<file path="config.mk">
export PLATFORM = asap7
export DESIGN_NAME = fsm_seq_driver_flat
export DESIGN_NICKNAME = d
export VERILOG_FILES = /design/src/rtl/fsm_seq_driver_pkg.sv /design/src/rtl/fsm_seq_driver_if.sv /design/src/rtl/fsm_shadow.sv /design/src/rtl/fsm_seq_driver.sv /design/src/flat_wrapper.sv
export SDC_FILE = /design/constraint.sdc
export NUM_CORES = 1
export LEC_CHECK = 0
export BUFFER_PORTS_ARGS = -buffer_cell BUFx2_ASAP7_75t_R
export CORE_ASPECT_RATIO = 0.9
export CORE_UTILIZATION = 51
export CORNER = BC
export DETAILED_ROUTE_END_ITERATION = 10
export PLACE_DENSITY_LB_ADDON = 0.1
export SYNTH_ARGS = -nofsm -noshare
export SYNTH_HDL_FRONTEND = slang
export SYNTH_SLANG_ARGS = --single-unit
</file>
<file path="constraint.sdc">
# times in ps, capacitances in fF
create_clock -name clk -period 225 [get_ports clk]
set_input_delay 67.5 -clock clk [delete_from_list [all_inputs] [get_ports clk]]
set_output_delay 67.5 -clock clk [all_outputs]
set_load 1 [all_outputs]
</file>
<file path="src/rtl/fsm_seq_driver_pkg.sv">
// fsm_seq_driver shared definitions: FSM state codes,
// next-state / expected-output models and route helpers.
package fsm_seq_driver_pkg;

  localparam logic [4:0] ST_D2 = 5'b00001;
  localparam logic [4:0] ST_K4 = 5'b00010;
  localparam logic [4:0] ST_U9 = 5'b00100;
  localparam logic [4:0] ST_A2 = 5'b01000;
  localparam logic [4:0] ST_R5 = 5'b10000;

  function automatic logic [4:0] fsm_nxt(
    input logic [4:0] st,
    input logic       a5,
    input logic       i6
  );
    logic [4:0] n;
    n = ST_D2;
    case (st)
      ST_D2: n = (!a5 && !i6) ? ST_U9 : ST_A2;
      ST_K4: n = (a5 && !i6) ? ST_D2 : ST_U9;
      ST_U9: n = (!a5 && i6) ? ST_D2 : ST_U9;
      ST_A2: n = (!a5 && !i6) ? ST_D2 : ST_A2;
      ST_R5: n = (a5 && !i6) ? ST_D2 : ST_A2;
      default: n = ST_D2;
    endcase
    return n;
  endfunction

  // {u5,u8,O3,O4}
  function automatic logic [3:0] fsm_exp(
    input logic [4:0] st,
    input logic       a5,
    input logic       i6
  );
    logic [3:0] o;
    o = 4'b0000;
    case (st)
      ST_D2: o = (!a5 && !i6) ? 4'b0010 : 4'b1110;
      ST_K4: o = (!a5 || i6) ? 4'b1111 : 4'b0000;
      ST_U9: o = 4'b1000;
      ST_A2: o = (a5 || i6) ? 4'b1110 : 4'b0000;
      ST_R5: o = (!a5 || i6) ? 4'b0100 : 4'b1000;
      default: o = 4'b0000;
    endcase
    return o;
  endfunction

  // K4/R5 cannot be reached; D2 cannot be held.
  function automatic logic tgt_ok(
    input logic [4:0] st,
    input logic       hold_zero
  );
    return (st == ST_U9) || (st == ST_A2) ||
           ((st == ST_D2) && hold_zero);
  endfunction

  // {A5,I6} that moves the FSM one step toward tgt
  function automatic logic [1:0] route_pair(
    input logic [4:0] st,
    input logic [4:0] tgt
  );
    logic [1:0] p;
    p = 2'b00;
    case (st)
      ST_D2: p = (tgt == ST_A2) ? 2'b10 : 2'b00;
      ST_U9: p = 2'b01;
      ST_A2: p = 2'b00;
      default: p = 2'b00;
    endcase
    return p;
  endfunction

  // {A5,I6} that keeps the FSM parked in tgt
  function automatic logic [1:0] hold_pair(
    input logic [4:0] tgt
  );
    return (tgt == ST_A2) ? 2'b10 : 2'b00;
  endfunction

endpackage

</file>
<file path="src/rtl/fsm_seq_driver_if.sv">
// fsm_seq_driver command interface: sequencer offers
// commands, driver answers with done / cmd_err pulses.
interface fsm_seq_driver_if #(
  parameter int HOLD_W = 4
);
  logic              cmd_valid;
  logic              cmd_ready;
  logic [4:0]        cmd_state;
  logic [HOLD_W-1:0] cmd_hold;
  logic              done;
  logic              cmd_err;

  modport master (
    output cmd_valid, cmd_state, cmd_hold,
    input  cmd_ready, done, cmd_err
  );

  modport slave (
    input  cmd_valid, cmd_state, cmd_hold,
    output cmd_ready, done, cmd_err
  );
endinterface

</file>
<file path="src/rtl/fsm_shadow.sv">
// fsm_shadow: shadow copy of the driven FSM plus an
// every-cycle compare of its outputs against the model.
module fsm_shadow
  import fsm_seq_driver_pkg::*;
#(
  parameter int ERRC_W = 8
) (
  input  logic              clk,
  input  logic              rst,
  input  logic              a5_i,
  input  logic              i6_i,
  input  logic [3:0]        out_i,
  input  logic              chk_en_i,
  output logic [4:0]        shadow_o,
  output logic [4:0]        shadow_nxt_o,
  output logic              mismatch_o,
  output logic [ERRC_W-1:0] err_cnt_o
);

  logic [4:0]        shadow_q;
  logic [4:0]        shadow_d;
  logic              miss;
  logic              mismatch_q;
  logic [ERRC_W-1:0] err_q;

  assign shadow_d = fsm_nxt(shadow_q, a5_i, i6_i);
  assign miss = chk_en_i &&
                (out_i != fsm_exp(shadow_q, a5_i, i6_i));

  // Free-running shadow; never resynced to the pins.
  always_ff @(posedge clk or posedge rst) begin
    if (rst) begin
      shadow_q   <= ST_D2;
      mismatch_q <= 1'b0;
      err_q      <= '0;
    end else begin
      shadow_q <= shadow_d;
      if (miss) begin
        mismatch_q <= 1'b1;
        if (err_q != '1)
          err_q <= err_q + 1'b1;
      end
    end
  end

  assign shadow_o     = shadow_q;
  assign shadow_nxt_o = shadow_d;
  assign mismatch_o   = mismatch_q;
  assign err_cnt_o    = err_q;

endmodule

</file>
<file path="src/rtl/fsm_seq_driver.sv">
// fsm_seq_driver: steers the 5-state FSM to a commanded
// state via registered A5/I6 and dwells there.
module fsm_seq_driver
  import fsm_seq_driver_pkg::*;
#(
  parameter int HOLD_W = 4,
  parameter int ERRC_W = 8
) (
  input  logic              clk,
  input  logic              rst,
  fsm_seq_driver_if.slave   cmd_if,
  input  logic              chk_en_i,
  output logic              A5_o,
  output logic              I6_o,
  input  logic              u5_i,
  input  logic              u8_i,
  input  logic              O3_i,
  input  logic              O4_i,
  output logic              mismatch_o,
  output logic [ERRC_W-1:0] err_cnt_o,
  output logic [4:0]        shadow_st_o
);

  localparam logic [1:0] CTL_IDLE  = 2'd0;
  localparam logic [1:0] CTL_ROUTE = 2'd1;
  localparam logic [1:0] CTL_HOLD  = 2'd2;

  logic [1:0]        ctl_q, ctl_d;
  logic [4:0]        tgt_q, tgt_d;
  logic [HOLD_W-1:0] cnt_q, cnt_d;
  logic [1:0]        pin_q, pin_d;
  logic              done_q, done_d;
  logic              cerr_q, cerr_d;
  logic [4:0]        shadow_st;
  logic [4:0]        shadow_nxt;
  logic              hold_zero;

  fsm_shadow #(
    .ERRC_W(ERRC_W)
  ) u_shadow (
    .clk          (clk),
    .rst          (rst),
    .a5_i         (pin_q[1]),
    .i6_i         (pin_q[0]),
    .out_i        ({u5_i, u8_i, O3_i, O4_i}),
    .chk_en_i     (chk_en_i),
    .shadow_o     (shadow_st),
    .shadow_nxt_o (shadow_nxt),
    .mismatch_o   (mismatch_o),
    .err_cnt_o    (err_cnt_o)
  );

  assign hold_zero = (cmd_if.cmd_hold == '0);

  // Command accept, route progress and dwell countdown.
  always_comb begin
    ctl_d  = ctl_q;
    tgt_d  = tgt_q;
    cnt_d  = cnt_q;
    done_d = 1'b0;
    cerr_d = 1'b0;
    unique case (1'b1)
      (ctl_q == CTL_IDLE): begin
        if (cmd_if.cmd_valid) begin
          if (!tgt_ok(cmd_if.cmd_state, hold_zero)) begin
            cerr_d = 1'b1;
          end else begin
            tgt_d = cmd_if.cmd_state;
            cnt_d = cmd_if.cmd_hold;
            if (shadow_nxt == cmd_if.cmd_state) begin
              if (hold_zero) done_d = 1'b1;
              else           ctl_d  = CTL_HOLD;
            end else begin
              ctl_d = CTL_ROUTE;
            end
          end
        end
      end
      (ctl_q == CTL_ROUTE): begin
        if (shadow_nxt == tgt_q) begin
          if (cnt_q == '0) begin
            done_d = 1'b1;
            ctl_d  = CTL_IDLE;
          end else begin
            ctl_d = CTL_HOLD;
          end
        end
      end
      (ctl_q == CTL_HOLD): begin
        if (cnt_q == HOLD_W'(1)) begin
          done_d = 1'b1;
          ctl_d  = CTL_IDLE;
        end else begin
          cnt_d = cnt_q - 1'b1;
        end
      end
      default: ctl_d = CTL_IDLE;
    endcase
  end

  // Pin pair for the cycle the control FSM enters next.
  always_comb begin
    pin_d = 2'b00;
    case (ctl_d)
      CTL_ROUTE: pin_d = route_pair(shadow_nxt, tgt_d);
      CTL_HOLD:  pin_d = hold_pair(tgt_d);
      default:   pin_d = 2'b00;
    endcase
  end

  // Control state, pins and response pulses.
  always_ff @(posedge clk or posedge rst) begin
    if (rst) begin
      ctl_q  <= CTL_IDLE;
      tgt_q  <= ST_D2;
      cnt_q  <= '0;
      pin_q  <= 2'b00;
      done_q <= 1'b0;
      cerr_q <= 1'b0;
    end else begin
      ctl_q  <= ctl_d;
      tgt_q  <= tgt_d;
      cnt_q  <= cnt_d;
      pin_q  <= pin_d;
      done_q <= done_d;
      cerr_q <= cerr_d;
    end
  end

  assign cmd_if.cmd_ready = (ctl_q == CTL_IDLE);
  assign cmd_if.done      = done_q;
  assign cmd_if.cmd_err   = cerr_q;
  assign A5_o             = pin_q[1];
  assign I6_o             = pin_q[0];
  assign shadow_st_o      = shadow_st;

endmodule

</file>
<file path="src/flat_wrapper.sv">
// flat-port wrapper written by rule: the top's interface ports become plain ports
module fsm_seq_driver_flat import fsm_seq_driver_pkg::*;
#(
  parameter int HOLD_W = 4,
  parameter int ERRC_W = 8
)
  (clk, rst, chk_en_i, A5_o, I6_o, u5_i, u8_i, O3_i, O4_i, mismatch_o, err_cnt_o, shadow_st_o, cmd_if_cmd_valid, cmd_if_cmd_state, cmd_if_cmd_hold, cmd_if_cmd_ready, cmd_if_done, cmd_if_cmd_err);
  fsm_seq_driver_if #(.HOLD_W(HOLD_W)) cmd_if_i ();
  input  logic clk;
  input  logic rst;
  input  logic chk_en_i;
  output logic A5_o;
  output logic I6_o;
  input  logic u5_i;
  input  logic u8_i;
  input  logic O3_i;
  input  logic O4_i;
  output logic mismatch_o;
  output logic [ERRC_W-1:0] err_cnt_o;
  output logic [4:0] shadow_st_o;
  input wire logic [$bits(cmd_if_i.cmd_valid)-1:0] cmd_if_cmd_valid;
  input wire logic [$bits(cmd_if_i.cmd_state)-1:0] cmd_if_cmd_state;
  input wire logic [$bits(cmd_if_i.cmd_hold)-1:0] cmd_if_cmd_hold;
  output wire logic [$bits(cmd_if_i.cmd_ready)-1:0] cmd_if_cmd_ready;
  output wire logic [$bits(cmd_if_i.done)-1:0] cmd_if_done;
  output wire logic [$bits(cmd_if_i.cmd_err)-1:0] cmd_if_cmd_err;
  assign cmd_if_i.cmd_valid = cmd_if_cmd_valid;
  assign cmd_if_i.cmd_state = cmd_if_cmd_state;
  assign cmd_if_i.cmd_hold = cmd_if_cmd_hold;
  assign cmd_if_cmd_ready = cmd_if_i.cmd_ready;
  assign cmd_if_done = cmd_if_i.done;
  assign cmd_if_cmd_err = cmd_if_i.cmd_err;
  fsm_seq_driver #(.HOLD_W(HOLD_W), .ERRC_W(ERRC_W)) u_core (.clk(clk), .rst(rst), .cmd_if(cmd_if_i), .chk_en_i(chk_en_i), .A5_o(A5_o), .I6_o(I6_o), .u5_i(u5_i), .u8_i(u8_i), .O3_i(O3_i), .O4_i(O4_i), .mismatch_o(mismatch_o), .err_cnt_o(err_cnt_o), .shadow_st_o(shadow_st_o));
endmodule
</file>
Word-level counts from Yosys, hierarchy flattened
Index checks and enable logic that the tools add are counted.
{"block": "word_totals", "latchBits": 0, "regBits": 29, "mem_count": 0, "input_bits": 17, "ram_bits": 0, "romBits": 0, "elab_cells": 91}
{"block": "classes", "n_lt_le_gt_ge": 0, "n_eq_ne": 23, "n_addsub": 2, "n_div": 0, "mux": 40, "n_shift": 0, "bitwise": 0, "mul": 0, "reduce_logical": 17}
{"cell": "$mux W4", "count": 10}
{"cell": "$pmux W4 S5", "count": 2}
{"cell": "$mux W2", "count": 8}
{"cell": "$eq A5 B4 Y1 const B", "count": 3}
{"cell": "$mux W5", "count": 3}
{"cell": "$eq A4 B5 Y1", "count": 2}
{"cell": "$eq A5 B1 Y1 const B", "count": 2}
{"cell": "$eq A5 B3 Y1 const B", "count": 2}
{"cell": "$mux W1", "count": 10}
{"cell": "$add A8 B1 Y8 const B", "count": 1}
{"cell": "$eq A4 B1 Y1 const B", "count": 2}
{"cell": "$logic_not A4 Y1", "count": 2}
{"cell": "$ne A8 B8 Y1 const B", "count": 1}
{"cell": "$pmux W2 S2", "count": 2}
{"cell": "$pmux W4 S2", "count": 1}
{"cell": "$mux W3", "count": 2}
{"cell": "$pmux W2 S3", "count": 1}
{"cell": "$eq A5 B2 Y1 const B", "count": 1}
{"cell": "$eq A5 B5 Y1 const B", "count": 1}
{"cell": "$logic_and A1 B1 Y1", "count": 5}
{"cell": "$eq A2 B1 Y1 const B", "count": 2}
{"cell": "$eq A2 B2 Y1 const B", "count": 2}
{"cell": "$eq A4 B3 Y1 const B", "count": 1}
{"cell": "$logic_or A1 B1 Y1", "count": 4}
{"cell": "10 further kinds", "count": 12}

Logic depth before layout (Yosys ltp)
Gate-level depths: netlist (run 1).
{"block": "depth", "ltp_word": 11, "mapped_depth": 10, "mapped_depth_nobuf": 7}

By module
A second synthesis (run 1) with hierarchy kept.
{"block": "hier_totals", "cells_unflattened": 193, "hier_area_um2": 26.521}
{"module": "fsm_seq_driver", "n_inst": 1, "area_per_inst_um2": 14.667, "cells_per_inst": 109}
{"module": "fsm_shadow", "n_inst": 1, "area_per_inst_um2": 11.854, "cells_per_inst": 84}

Worst setup path before layout (run 1)
OpenSTA, ideal clock, no wires.
{"block": "synth_timing", "path_kind": "register -> register", "start": "register u_core.u_shadow.shadow_q[3] (netlist: u_core.u_shadow.shadow_o[3])", "end": "register u_core.pin_q[1]", "t_required_ps": 210.3, "arrival_time_ps": 214.3, "path_buffers": 2, "stages_incl_launch_ff": 10, "slack_ps": -4.0, "cell_sequence": "DFFASRHQNx1 XOR2x1 AND3x1 BUFx6f XNOR2x2 NAND2x1 AO211x2 AO32x1 BUFx6f AO22x2"}
{"block": "synth_via", "elab_chain_len": 9, "word_cells_on_any_way": 19, "classes_between": "11 x eq/ne; 8 x mux"}
{"element": "start, declared", "line": "fsm_shadow.sv:20", "rtl": "logic [4:0] shadow_q;"}
{"element": "start signal, assigned", "line": "fsm_shadow.sv:37", "rtl": "shadow_q <= shadow_d;"}
{"element": "$eq A5 B5 Y1, or another cell as far along", "line": "fsm_seq_driver_pkg.sv:18", "rtl": "case (st)"}
{"element": "$pmux W4 S5 *", "line": "fsm_seq_driver_pkg.sv:18"}
{"element": "named net u_core.shadow_nxt[3]", "line": "fsm_seq_driver.sv:35", "rtl": "logic [4:0] shadow_nxt;"}
{"element": "$eq A4 B5 Y1", "line": "fsm_seq_driver.sv:70", "rtl": "if (shadow_nxt == cmd_if.cmd_state) begin"}
{"element": "$mux W2", "line": "fsm_seq_driver.sv:70"}
{"element": "$mux W2", "line": "fsm_seq_driver.sv:65", "rtl": "if (!tgt_ok(cmd_if.cmd_state, hold_zero)) begin"}
{"element": "$mux W2", "line": "fsm_seq_driver.sv:64", "rtl": "if (cmd_if.cmd_valid) begin"}
{"element": "$pmux W2 S3 *", "line": "fsm_seq_driver.sv:62", "rtl": "unique case (1'b1)"}
{"element": "named net u_core.ctl_d[0]", "line": "fsm_seq_driver.sv:28", "rtl": "logic [1:0] ctl_q, ctl_d;"}
{"element": "$eq A2 B2 Y1 or $eq A2 B1 Y1 (tied branches)", "line": "fsm_seq_driver.sv:104", "rtl": "case (ctl_d)"}
{"element": "$pmux W2 S2 *", "line": "fsm_seq_driver.sv:104"}
{"element": "named net u_core.pin_d[1]", "line": "fsm_seq_driver.sv:31", "rtl": "logic [1:0] pin_q, pin_d;"}
{"element": "end signal, assigned", "line": "fsm_seq_driver.sv:124", "rtl": "pin_q <= pin_d;"}
{"element": "end, declared", "line": "fsm_seq_driver.sv:31"}
The timed path passes the listed nets; every way through them passes the cells marked *.
A chain may end at the register's enable or synchronous reset.

Worst setup path after layout (run 1)
{"block": "layout_timing", "start": "register u_core.u_shadow.shadow_q[0] (netlist: u_core.u_shadow.shadow_o[0])", "end": "register u_core.pin_q[1]"}
{"block": "layout_via", "elab_chain_len": 9, "word_cells_on_any_way": 19, "classes_between": "11 x eq/ne; 8 x mux"}
{"element": "$eq A5 B5 Y1, or another cell as far along", "line": "fsm_seq_driver_pkg.sv:18"}
{"element": "$pmux W4 S5 *", "line": "fsm_seq_driver_pkg.sv:18"}
{"element": "$eq A4 B5 Y1", "line": "fsm_seq_driver.sv:70"}
{"element": "$mux W2", "line": "fsm_seq_driver.sv:70"}
{"element": "$mux W2", "line": "fsm_seq_driver.sv:65"}
{"element": "$mux W2", "line": "fsm_seq_driver.sv:64"}
{"element": "$pmux W2 S3 *", "line": "fsm_seq_driver.sv:62"}
{"element": "named net u_core.ctl_d[1]", "line": "fsm_seq_driver.sv:28"}
{"element": "$eq A2 B2 Y1 or $eq A2 B1 Y1 (tied branches)", "line": "fsm_seq_driver.sv:104"}
{"element": "$pmux W2 S2 *", "line": "fsm_seq_driver.sv:104"}
{"element": "named net u_core.pin_d[1]", "line": "fsm_seq_driver.sv:31"}
Marked as above.

==> results of run 1 <==
==> how the worst max path moves through the flow <==
| stage | to | cells past startpoint | slack, ps | startpoint |
|---|---|---|---|---|
| 2_1_floorplan | u_core.pin_q[1] | 9 | -1 | u_core.u_shadow.shadow_o[3] |
| 3_3_place_gp | u_core.pin_q[1] | 8 | -7 | cmd_if_cmd_hold[3] |
| 3_5_place_dp | u_core.pin_q[1] | 8 | -11 | cmd_if_cmd_hold[3] |
| 4_1_cts | u_core.pin_q[1] | 8 | -5 | u_core.u_shadow.shadow_o[0] |
| 5_1_grt | u_core.pin_q[1] | 8 | -10 | u_core.u_shadow.shadow_o[0] |
| 6_report | u_core.pin_q[1] | 8 | -6 | u_core.u_shadow.shadow_o[0] |
==> power groups by stage <==
stage               sequential [W]  combinational [W]  clock (W)
global placement          0.000380           0.000624          0
CTS                       0.000375           0.000637  0.0000804
detailed placement        0.000380           0.000627          0
global route              0.000383           0.000673  0.0000851
floorplan                 0.000377           0.000510          0
finish                    0.000377           0.000645  0.0000795
==> layout make-up <==
class / count / area [um^2]
repair buffers: 65 / 5.322
fillers: 299 / 14.92
flip-flops and latches: 27 / 10.24
well taps: 48 / 1.400
clock inverters: 1 / 0.08748
multi-input cells: 121 / 13.62
tie cells: 29 / 1.268
clock buffers: 3 / 0.2187
inverters: 26 / 1.225
==> per-stage QoR <==
step | utilization (%) | hold WS [ps] | setup WS [ps] | cells
after floorplan | - | 38.01 | -1.337 | 210
after global placement | 67.57 | 39.89 | -7.415 | 313
after detailed placement | 67.57 | 40.30 | -11.44 | 313
after CTS | 68.66 | 34.39 | -4.529 | 319
after global routing | 69.11 | 32.28 | -10.25 | 320
final | 69.11 | 34.66 | -5.514 | 320
==> what timing repair did <==
| item | CTS | global route |
|---|---|---|
| setup buffers | 1 | 1 |
| endpoints found under the setup margin | 3 | 9 |
| gates cloned | 1 | 0 |
| hold endpoints to repair | 0 | 0 |
| pin swaps | 4 | 15 |
| resized for setup | 2 | 3 |
==> flip-flops by register name, summed over array words and instances, names as in the netlist <==
register / flops
u_core.cmd_if.cmd_err: 1
u_core.u_shadow.err_cnt_o: 8
u_core.u_shadow.mismatch_o: 1
u_core.cmd_if.done: 1
u_core.tgt_q: 5
u_core.u_shadow.shadow_o: 3
u_core.pin_q: 2
u_core.cnt_q: 4
u_core.ctl_q: 2
==> logic make-up (layout without fill, tap and decap cells) <==
group | Yosys count | count (layout)
xor gates and xnor gates | 15 | 15
and+or+nand+nor | 68 | 68
AOI/OAI and AO/OA | 37 | 38
buffers and inverters | 34 | 95
DFF | 27 | 27
other | 2 | 29
==> cell usage in the layout, fill, tap and decap left out, types with 2 or more instances in the layout <==
| cell type | instances |
|---|---|
| BUFx2 | 36 |
| AO21x1 | 7 |
| XOR2x1 | 3 |
| OR4x1 | 3 |
| OA211x2 | 3 |
| NAND2x1 | 7 |
| OAI21x1 | 5 |
| OR3x1 | 6 |
| BUFx6f | 2 |
| NAND3x1 | 2 |
| AND3x1 | 12 |
| XNOR2x1 | 3 |
| NOR2x1 | 14 |
| BUFx3 | 30 |
| AND2x2 | 12 |
| INVx1 | 23 |
| AND4x1 | 5 |
| INVx4 | 2 |
| XOR2x2 | 3 |
| OA21x2 | 9 |
| XNOR2x2 | 6 |
| DFFASRHQNx1 | 27 |
| TIELOx1 | 2 |
| AOI21x1 | 3 |
| OR2x2 | 3 |
| TIEHIx1 | 27 |
==> worst max-delay path, cell delays in order (launching register included) <==
cell and delay, ps:
DFFASRHQNx1 58, BUFx6f 20, INVx4 6, AND4x1 21, OA21x2 24, XOR2x2 27, AND5x1 25, AO221x2 23
AO22x2 16
==> routing by layer <==
layer,vias to the layer above,track usage [%],wire [um]
M1,751,-,-
M2,1039,16.51,173
M3,115,14.26,225
M4,15,2.849,51
M5,0,1.692,11
M6,0,0,0
M7,-,0,0
==> flow_metrics.py, run 1 <==
metrics = {
    "synth": {
        "synth_area_um2": 25.79,
        "synth-seq-cells": 27,
        "synth_cells": 183,
        "synth_area_leader_cell": "DFFASRHQNx1",
        "async_flop_share_pct": 100.0,
        "synth_area_per_cell_um2": 0.1409,
        "seq_area_frac_synth_pct": 39.68,
        "yosysTopAreaCellShare_pct": 39.68,
        "yosys-top-cells-count": "DFFASRHQNx1, INVx1, AND3x1, NOR2x1, AND2x2",
        "synth.most_common_cell": "DFFASRHQNx1",
        "ys_warn_count": 1,
        "yosys.area_share.simple_pct": 24.48,
        "synth_cell_types": 39,
        "synth_comb_area_leader": "simple AND/OR/NAND/NOR gates",
        "synth.area.top_cells": "DFFASRHQNx1, AND3x1, NOR2x1, AND2x2, INVx1",
        "yosys.area_share.xor_xnor_pct": 9.666,
        "synth_fa_ha_area_share_pct": 0,
        "synth_ff_type": "DFFASRHQNx1",
        "synth-compound-area-share_pct": 17.75,
    },
    "die": {
        "dieArea_um2": 83.05,
        "die_h_um": 8.746,
        "initial_core_util_pct": 53.41,
        "fp-row-count": 24,
        "coreArea_um2": 48.29,
        "pin_count": 36,
        "die_w_um": 9.496,
    },
    "global_route": {
        "grt_pass1_wl_um": 782,
        "grt_usage_pct": 7.246,
        "grt_pass1_vias": 1761,
        "grt_overflow": 0,
        "grt_max_degree": 17,
    },
    "cts": {
        "cts_tree": "built",
        "cts_buffer_depth": 2,
        "cts_hold_buf": 0,
        "clk_pin_slew_ps": 36,
        "clk_latency_ps": 39,
        "cts_max_level": 1,
        "root_buffer": "BUFx2",
        "cts_buffers": 3,
        "cts.sinks": 27,
    },
    "timing": {
        "fin_skew_ps": 4.544,
        "max_slew.worst_pin.slew_ps": 67.01,
        "finalHoldViolations": 0,
        "slew_headroom_pct": 79.06,
        "period_needed_ps": 230.5,
        "max_freq_ghz": 4.338,
        "period_share_pct": 102.5,
        "grt_setup_unrepaired": "yes",
        "finalSetupViolations": 2,
        "setup_slack_ps": -5.514,
        "totalNegativeSetupSlack_ps": -8.547,
        "slew_viol_final": 0,
    },
    "routing": {
        "drc": 0,
        "drtIter0Drc": 34,
        "wl_per_cell_um": 1.444,
        "routed-via-count": 1920,
        "drt_pre_antenna_iters": 3,
        "routed_wl_um": 462,
        "avgViaCountPerCell": 6.000,
        "final_antenna_net_count": 0,
    },
    "critical_path": {
        "r2r_end": "u_core.pin_q[1]",
        "r2r_start": "u_core.u_shadow.shadow_o[0]",
        "required_ps": 253,
        "rrSetupSlack_ps": -6,
        "worst-path-max-fanout": 5,
        "start_kind": "register",
        "path_class": "reg -> reg",
        "end_kind": "register",
        "cp_data_arrival_time_ps": 259,
        "rr_worst_depth": 8,
    },
    "min_path": {
        "holdPathStages": 2,
        "hp-class": "in -> reg",
        "worst_hold_path.endpoint": "u_core.cmd_if.cmd_err",
        "hold_start": "cmd_if_cmd_valid",
    },
    "layout": {
        "drive_above_1_share_pct": 42.65,
        "nNetsFinal": 290,
        "fin_area_um2": 33.37,
        "area_growth_pct": 29.40,
        "diodes": 0,
    },
    "placement": {
        "gp_congestion": 0.5471,
        "port_buffers": 33,
        "detailed_place.area_um2": 32.63,
        "dp_hpwl_um": 376.7,
    },
    "pwr": {
        "power_density_mw_per_mm2": 33000,
        "seqPwrFrac_pct": 34.2,
        "p_int_w": 0.0006657,
        "p_leak_nw": 18.71,
        "irDropWorstVdd_v": 0.006596,
        "p_sw_share_pct": 39.55,
        "p_clk_share_pct": 7.2,
        "power_frac_comb_pct": 58.6,
        "p_sw_w": 0.0004355,
        "finalPower_w": 0.001101,
    },
    "outcome": {
        "violations": "negative setup slack",
        "outcome": "finished, violations left",
    },
    "run": {
        "maxCapViolations": 0,
    },
}
(Power assumes the default switching activity.)
==> inputs of run 2 (changes only) <==
Settings changed: CELL_PAD_IN_SITES_DETAIL_PLACEMENT from default to 1, CELL_PAD_IN_SITES_GLOBAL_PLACEMENT from default to 2, CORE_UTILIZATION 51 to 34.
==> run 2 against run 1 <==
Clock power is 0.6% lower. The run still ends with negative setup slack unresolved. Cell count is 3.8% higher. Highest routed layer unchanged. Largest power group unchanged. Power is 0.88% higher. Wire length is 11% higher. First-iteration DRC count is 8.8% higher. Critical endpoint unchanged. Combinational power is 3% higher. Register-to-register slack better by 3 ps. Maximum frequency is 1.4% higher. Critical path depth stayed put.
==> flow_metrics.py, run 2 (synthesis gave the netlist of run 1 again) <==
metrics = {
    "routing": {
        "drt_pre_antenna_iters": 3,
        "final_antenna_net_count": 0,
        "routed-via-count": 1819,
        "routed_wl_um": 513,
        "wl_m4_um": 31,
        "drtIter0Drc": 37,
        "avgViaCountPerCell": 5.479,
        "drc": 0,
        "wl_per_cell_um": 1.545,
        "wl_m3_um": 242,
        "wirelength_m2_um": 229,
    },
    "die": {
        "pin_count": 36,
        "die_h_um": 10.26,
        "die_w_um": 11.18,
        "initial_core_util_pct": 34.89,
        "fp-row-count": 30,
        "dieArea_um2": 114.7,
        "coreArea_um2": 73.92,
    },
    "layout": {
        "multi_input_area_um2": 13.43,
        "final_common_cell": "BUFx2",
        "diodes": 0,
        "largest_reg_flops": 8,
        "fin_area_um2": 33.53,
        "ff_latch_area_um2": 10.24,
        "nNetsFinal": 290,
        "fin_cells": 332,
        "nFillCells": 526,
        "drive_above_1_share_pct": 43.01,
        "area_growth_pct": 30.02,
        "layout_common_cells": "BUFx2, BUFx3, DFFASRHQNx1, TIEHIx1, INVx1",
    },
    "timing": {
        "setup_slack_ps": -2.383,
        "finalSetupViolations": 2,
        "max_slew.worst_pin.slew_ps": 60.08,
        "slew_headroom_pct": 81.22,
        "grt_setup_unrepaired": "yes",
        "finalHoldViolations": 0,
        "max_freq_ghz": 4.398,
        "period_share_pct": 101.1,
        "fin_skew_ps": 3.958,
        "totalNegativeSetupSlack_ps": -3.215,
        "slew_viol_final": 0,
        "period_needed_ps": 227.4,
    },
    "cts": {
        "cts_setup_buffers": 0,
        "cts_max_level": 1,
        "cts_hold_buf": 0,
        "cts_buffers": 3,
        "root_buffer": "BUFx2",
        "cts_tree": "built",
        "clk_pin_slew_ps": 34,
        "cts_buffer_depth": 2,
        "cts.sinks": 27,
        "clk_latency_ps": 38,
    },
    "global_route": {
        "grt_pass1_wl_um": 849,
        "grt_overflow": 0,
        "grt_max_degree": 15,
        "grt_pass1_vias": 1804,
        "grt_usage_pct": 5.658,
    },
    "min_path": {
        "hp-class": "in -> reg",
    },
    "critical_path": {
        "r2r_end": "u_core.pin_q[1]",
        "cp-endpoint": "u_core.pin_q[1]",
        "crit_buf_inv": 2,
        "crit_chain": "BUFx6f -> INVx3 -> AND4x1 -> OA21x2 -> XOR2x2 -> AND5x1 -> AO221x2 -> AO22x2",
        "rrSetupSlack_ps": -2,
        "start_kind": "register",
        "cp.depth": 8,
        "rr_worst_depth": 8,
        "cp_top_family": "compound AO/OA/AOI/OAI gates",
        "end_kind": "register",
        "cp_slowest_cell": "DFFASRHQNx1",
        "startpoint": "u_core.u_shadow.shadow_o[0]",
        "slowest_delay_ps": 54,
        "cp_data_arrival_time_ps": 256,
        "r2r_start": "u_core.u_shadow.shadow_o[0]",
        "worst-path-max-fanout": 5,
        "required_ps": 253,
        "path_class": "reg -> reg",
    },
    "placement": {
        "dp_slack_ps": -11.42,
        "dpl.cell_count": 328,
        "port_buffers": 33,
        "dp_hpwl_um": 436.2,
        "detailed_place.area_um2": 33.18,
        "gp_congestion": 0.5226,
    },
    "outcome": {
        "violations": "negative setup slack",
        "outcome": "finished, violations left",
    },
    "pwr": {
        "power_density_mw_per_mm2": 33130,
        "finalPower_w": 0.001111,
        "p_leak_nw": 18.50,
        "irDropWorstVdd_v": 0.004657,
    },
    "run": {
        "maxCapViolations": 0,
    },
}
==> run 2: worst min path at each step <==
stage,from,endpoint,slack [ps],depth (start not counted)
final,cmd_if_cmd_valid,u_core.cmd_if.cmd_err,35,2
after global routing,cmd_if_cmd_valid,u_core.cmd_if.cmd_err,32,2
after CTS,cmd_if_cmd_valid,u_core.cmd_if.cmd_err,34,2
after detailed placement,u_core.cnt_q[1],u_core.cnt_q[1],40,1
after global placement,u_core.cnt_q[1],u_core.cnt_q[1],40,1
after floorplan,u_core.cnt_q[1],u_core.cnt_q[1],38,1
==> run 2: cell type report <==
type	instances	share of cell area, %
multi-input combinational	120	40.04
sequential	27	30.52
timing repair buffer	66	15.96
tap	60	5.217
tie	29	3.783
inverter	26	3.609
clock buffer	4	0.8696
==> run 2: repair_timing <==
action	in CTS	in global routing
resized for setup	1	3
gates cloned	0	0
setup endpoints to repair	3	9
pin swaps	7	5
==> run 2: routing by layer <==
| layer | track usage (%) | part of all wire (%) | up-vias |
|---|---|---|---|
| M7 | 0 | 0 | - |
| M1 | - | - | 750 |
| M2 | 13.61 | 45 | 996 |
| M6 | 0 | 0 | 0 |
| M4 | 1.942 | 6.0 | 15 |
| M5 | 1.354 | 1.8 | 0 |
| M3 | 10.79 | 47 | 58 |
==> run 2: per-stage QoR <==
step	hold WS [ps]	util, %
after floorplan	38.01	-
after detailed placement	40.21	44.89
after global placement	40.09	44.89
after CTS	34.06	45.31
after global routing	31.52	45.36
final	34.75	45.36
==> run 2: where the power goes <==
group	internal, W	switching, W	leakage (nW)
Clock	0.0000240	0.0000550	0.174
Sequential	0.000283	0.0000855	3.12
Combinational	0.000368	0.000295	15.2
Total	0.000675	0.000436	18.5
==> run 2: worst register-to-register path, stage by stage, from the launching register on <==
cell         delay (ps)
DFFASRHQNx1          54
BUFx6f               19
INVx3                 5
AND4x1               21
OA21x2               25
XOR2x2               28
AND5x1               26
AO221x2              23
AO22x2               17
==> inputs of run 3 (changes only) <==
--- a/constraint.sdc
+++ b/constraint.sdc
@@ -4,2 +4,2 @@
 set_output_delay 67.5 -clock clk [all_outputs]
-set_load 1 [all_outputs]
+set_load 10 [all_outputs]
==> run 3 against run 2 <==
The run now ends clean. Sequential share of layout area down 0.61 points. Design area grew 2.0%. Clock skew increased by 1.6 ps. Critical path depth fell by 1. Cell count grew 0.90%. Combinational power is 24% higher. Die area is the same. Critical path type unchanged. Critical endpoint unchanged. Largest power group unchanged.
==> flow_metrics.py, run 3 (synthesis gave the netlist of run 1 again) <==
metrics = {
    "critical_path": {
        "r2r_start": "u_core.u_shadow.shadow_o[2]",
        "cp_top_family": "compound AO/OA/AOI/OAI gates",
        "worst-path-max-fanout": 5,
        "end_kind": "register",
        "startpoint": "u_core.u_shadow.shadow_o[2]",
        "rrSetupSlack_ps": 2,
        "path_class": "reg -> reg",
        "required_ps": 252,
        "crit_buf_inv": 1,
        "cp_data_arrival_time_ps": 250,
        "r2r_end": "u_core.pin_q[1]",
        "rr_worst_depth": 7,
        "cp.depth": 7,
        "slowest_delay_ps": 59,
        "crit_chain": "INVx3 -> OA211x2 -> OA21x2 -> XOR2x2 -> AND5x1 -> AO221x2 -> AO22x2",
        "cp_slowest_cell": "DFFASRHQNx1",
        "start_kind": "register",
    },
    "die": {
        "die_h_um": 10.26,
        "fp-row-count": 30,
        "initial_core_util_pct": 34.89,
        "pin_count": 36,
        "dieArea_um2": 114.7,
        "coreArea_um2": 73.92,
        "die_w_um": 11.18,
    },
    "cts": {
        "cts_max_level": 1,
        "cts.sinks": 27,
        "root_buffer": "BUFx2",
        "clk_pin_slew_ps": 37,
        "cts_buffer_depth": 2,
        "cts_tree": "built",
        "cts_buffers": 3,
        "clk_latency_ps": 39,
        "cts_hold_buf": 0,
    },
    "timing": {
        "max_slew.worst_pin.slew_ps": 53.97,
        "max_freq_ghz": 4.489,
        "finalHoldViolations": 0,
        "period_share_pct": 99.01,
        "slew_viol_final": 0,
        "grt_setup_unrepaired": "yes",
        "slew_headroom_pct": 83.14,
        "period_needed_ps": 222.8,
        "whs_ps": 31.53,
        "fin_skew_ps": 5.523,
        "finalSetupViolations": 0,
        "setup_slack_ps": 2.233,
    },
    "layout": {
        "fin_cells": 335,
        "largest_reg_flops": 8,
        "fin_util_pct": 46.29,
        "diodes": 0,
        "layout_common_cells": "BUFx2, BUFx3, DFFASRHQNx1, TIEHIx1, INVx1",
        "drive_above_1_share_pct": 44.00,
        "nNetsFinal": 293,
        "area_growth_pct": 32.67,
        "final_common_cell": "BUFx2",
        "nFillCells": 517,
    },
    "routing": {
        "avgViaCountPerCell": 5.621,
        "drt_pre_antenna_iters": 2,
        "drc": 0,
        "drtIter0Drc": 62,
        "final_antenna_net_count": 0,
        "routed-via-count": 1883,
        "routed_wl_um": 518,
        "wl_per_cell_um": 1.546,
    },
    "pwr": {
        "p_leak_nw": 19.34,
        "p_clk_share_pct": 8.1,
        "seqPwrFrac_pct": 28.3,
        "p_sw_w": 0.0005969,
        "p_int_w": 0.0006991,
        "p_sw_share_pct": 46.06,
        "power_frac_comb_pct": 63.6,
        "irDropWorstVdd_v": 0.007110,
        "power_density_mw_per_mm2": 37870,
        "finalPower_w": 0.001296,
    },
    "placement": {
        "dp_slack_ps": -10.92,
        "port_buffers": 33,
        "gp_congestion": 0.5411,
        "dpl.cell_count": 327,
        "dp_hpwl_um": 425.6,
    },
    "outcome": {
        "outcome": "complete, no violations",
    },
    "global_route": {
        "grt_usage_pct": 5.632,
        "grt_pass1_wl_um": 844,
        "grt_overflow": 0,
        "grt_max_degree": 16,
        "grt_pass1_vias": 1763,
    },
    "run": {
        "maxCapViolations": 0,
    },
    "min_path": {
        "hp-class": "in -> async",
    },
}
-- run 3: worst register-to-register path, stage delays in order, from the launching register on --
cell	delay (ps)
DFFASRHQNx1	59
INVx3	9
OA211x2	26
OA21x2	25
XOR2x2	29
AND5x1	26
AO221x2	24
AO22x2	17
-- run 3: final cells by class --
cell class	count	area, um^2	area share (%)
clock buffer	4	0.4520	1.321
sequential	27	10.24	29.91
multi-input combinational	121	13.72	40.09
tap	60	1.750	5.113
inverter	26	1.268	3.707
timing repair buffer	68	5.526	16.15
tie	29	1.268	3.707
-- run 3: power by group through the flow --
stage | sequential [W] | combinational [W] | clock (W)
CTS | 0.000368 | 0.000819 | 0.000108
global route | 0.000374 | 0.000856 | 0.000113
finish | 0.000367 | 0.000824 | 0.000105
global placement | 0.000375 | 0.000810 | 0
detailed placement | 0.000373 | 0.000813 | 0
floorplan | 0.000377 | 0.000671 | 0
-- run 3: routing by layer --
metal,wire length [um],track usage (%),share of wire [%],vias to the layer above
M7,0,0,0,-
M3,243,10.28,47,69
M2,233,14.36,45,1041
M4,31,1.766,6.0,15
M5,10,1.212,1.9,0
M1,-,-,-,758
M6,0,0,0,0
-- run 3: per-stage QoR --
step / setup TNS [ps] / instance area (um^2)
2_1_floorplan: -53.14 / 27.19
3_3_place_gp: -10.36 / 33.26
3_5_place_dp: -14.41 / 33.26
4_1_cts: 0 / 33.91
5_1_grt: -5.610 / 34.22
6_report: 0 / 34.22
-- run 3: worst max path at each step --
stage | endpoint | slack (ps)
global route | u_core.pin_q[1] | -3
CTS | u_core.pin_q[1] | 3
floorplan | u_core.pin_q[1] | -14
finish | u_core.pin_q[1] | 2
global placement | u_core.pin_q[1] | -8
detailed placement | u_core.pin_q[1] | -11
-- run 3: what timing repair did --
| action | in CTS | in global routing |
|---|---|---|
| setup endpoints to repair | 9 | 6 |
| setup buffers | 1 | 2 |
| pin swaps | 0 | 10 |
| cloned | 0 | 1 |
| resized for setup | 2 | 2 |
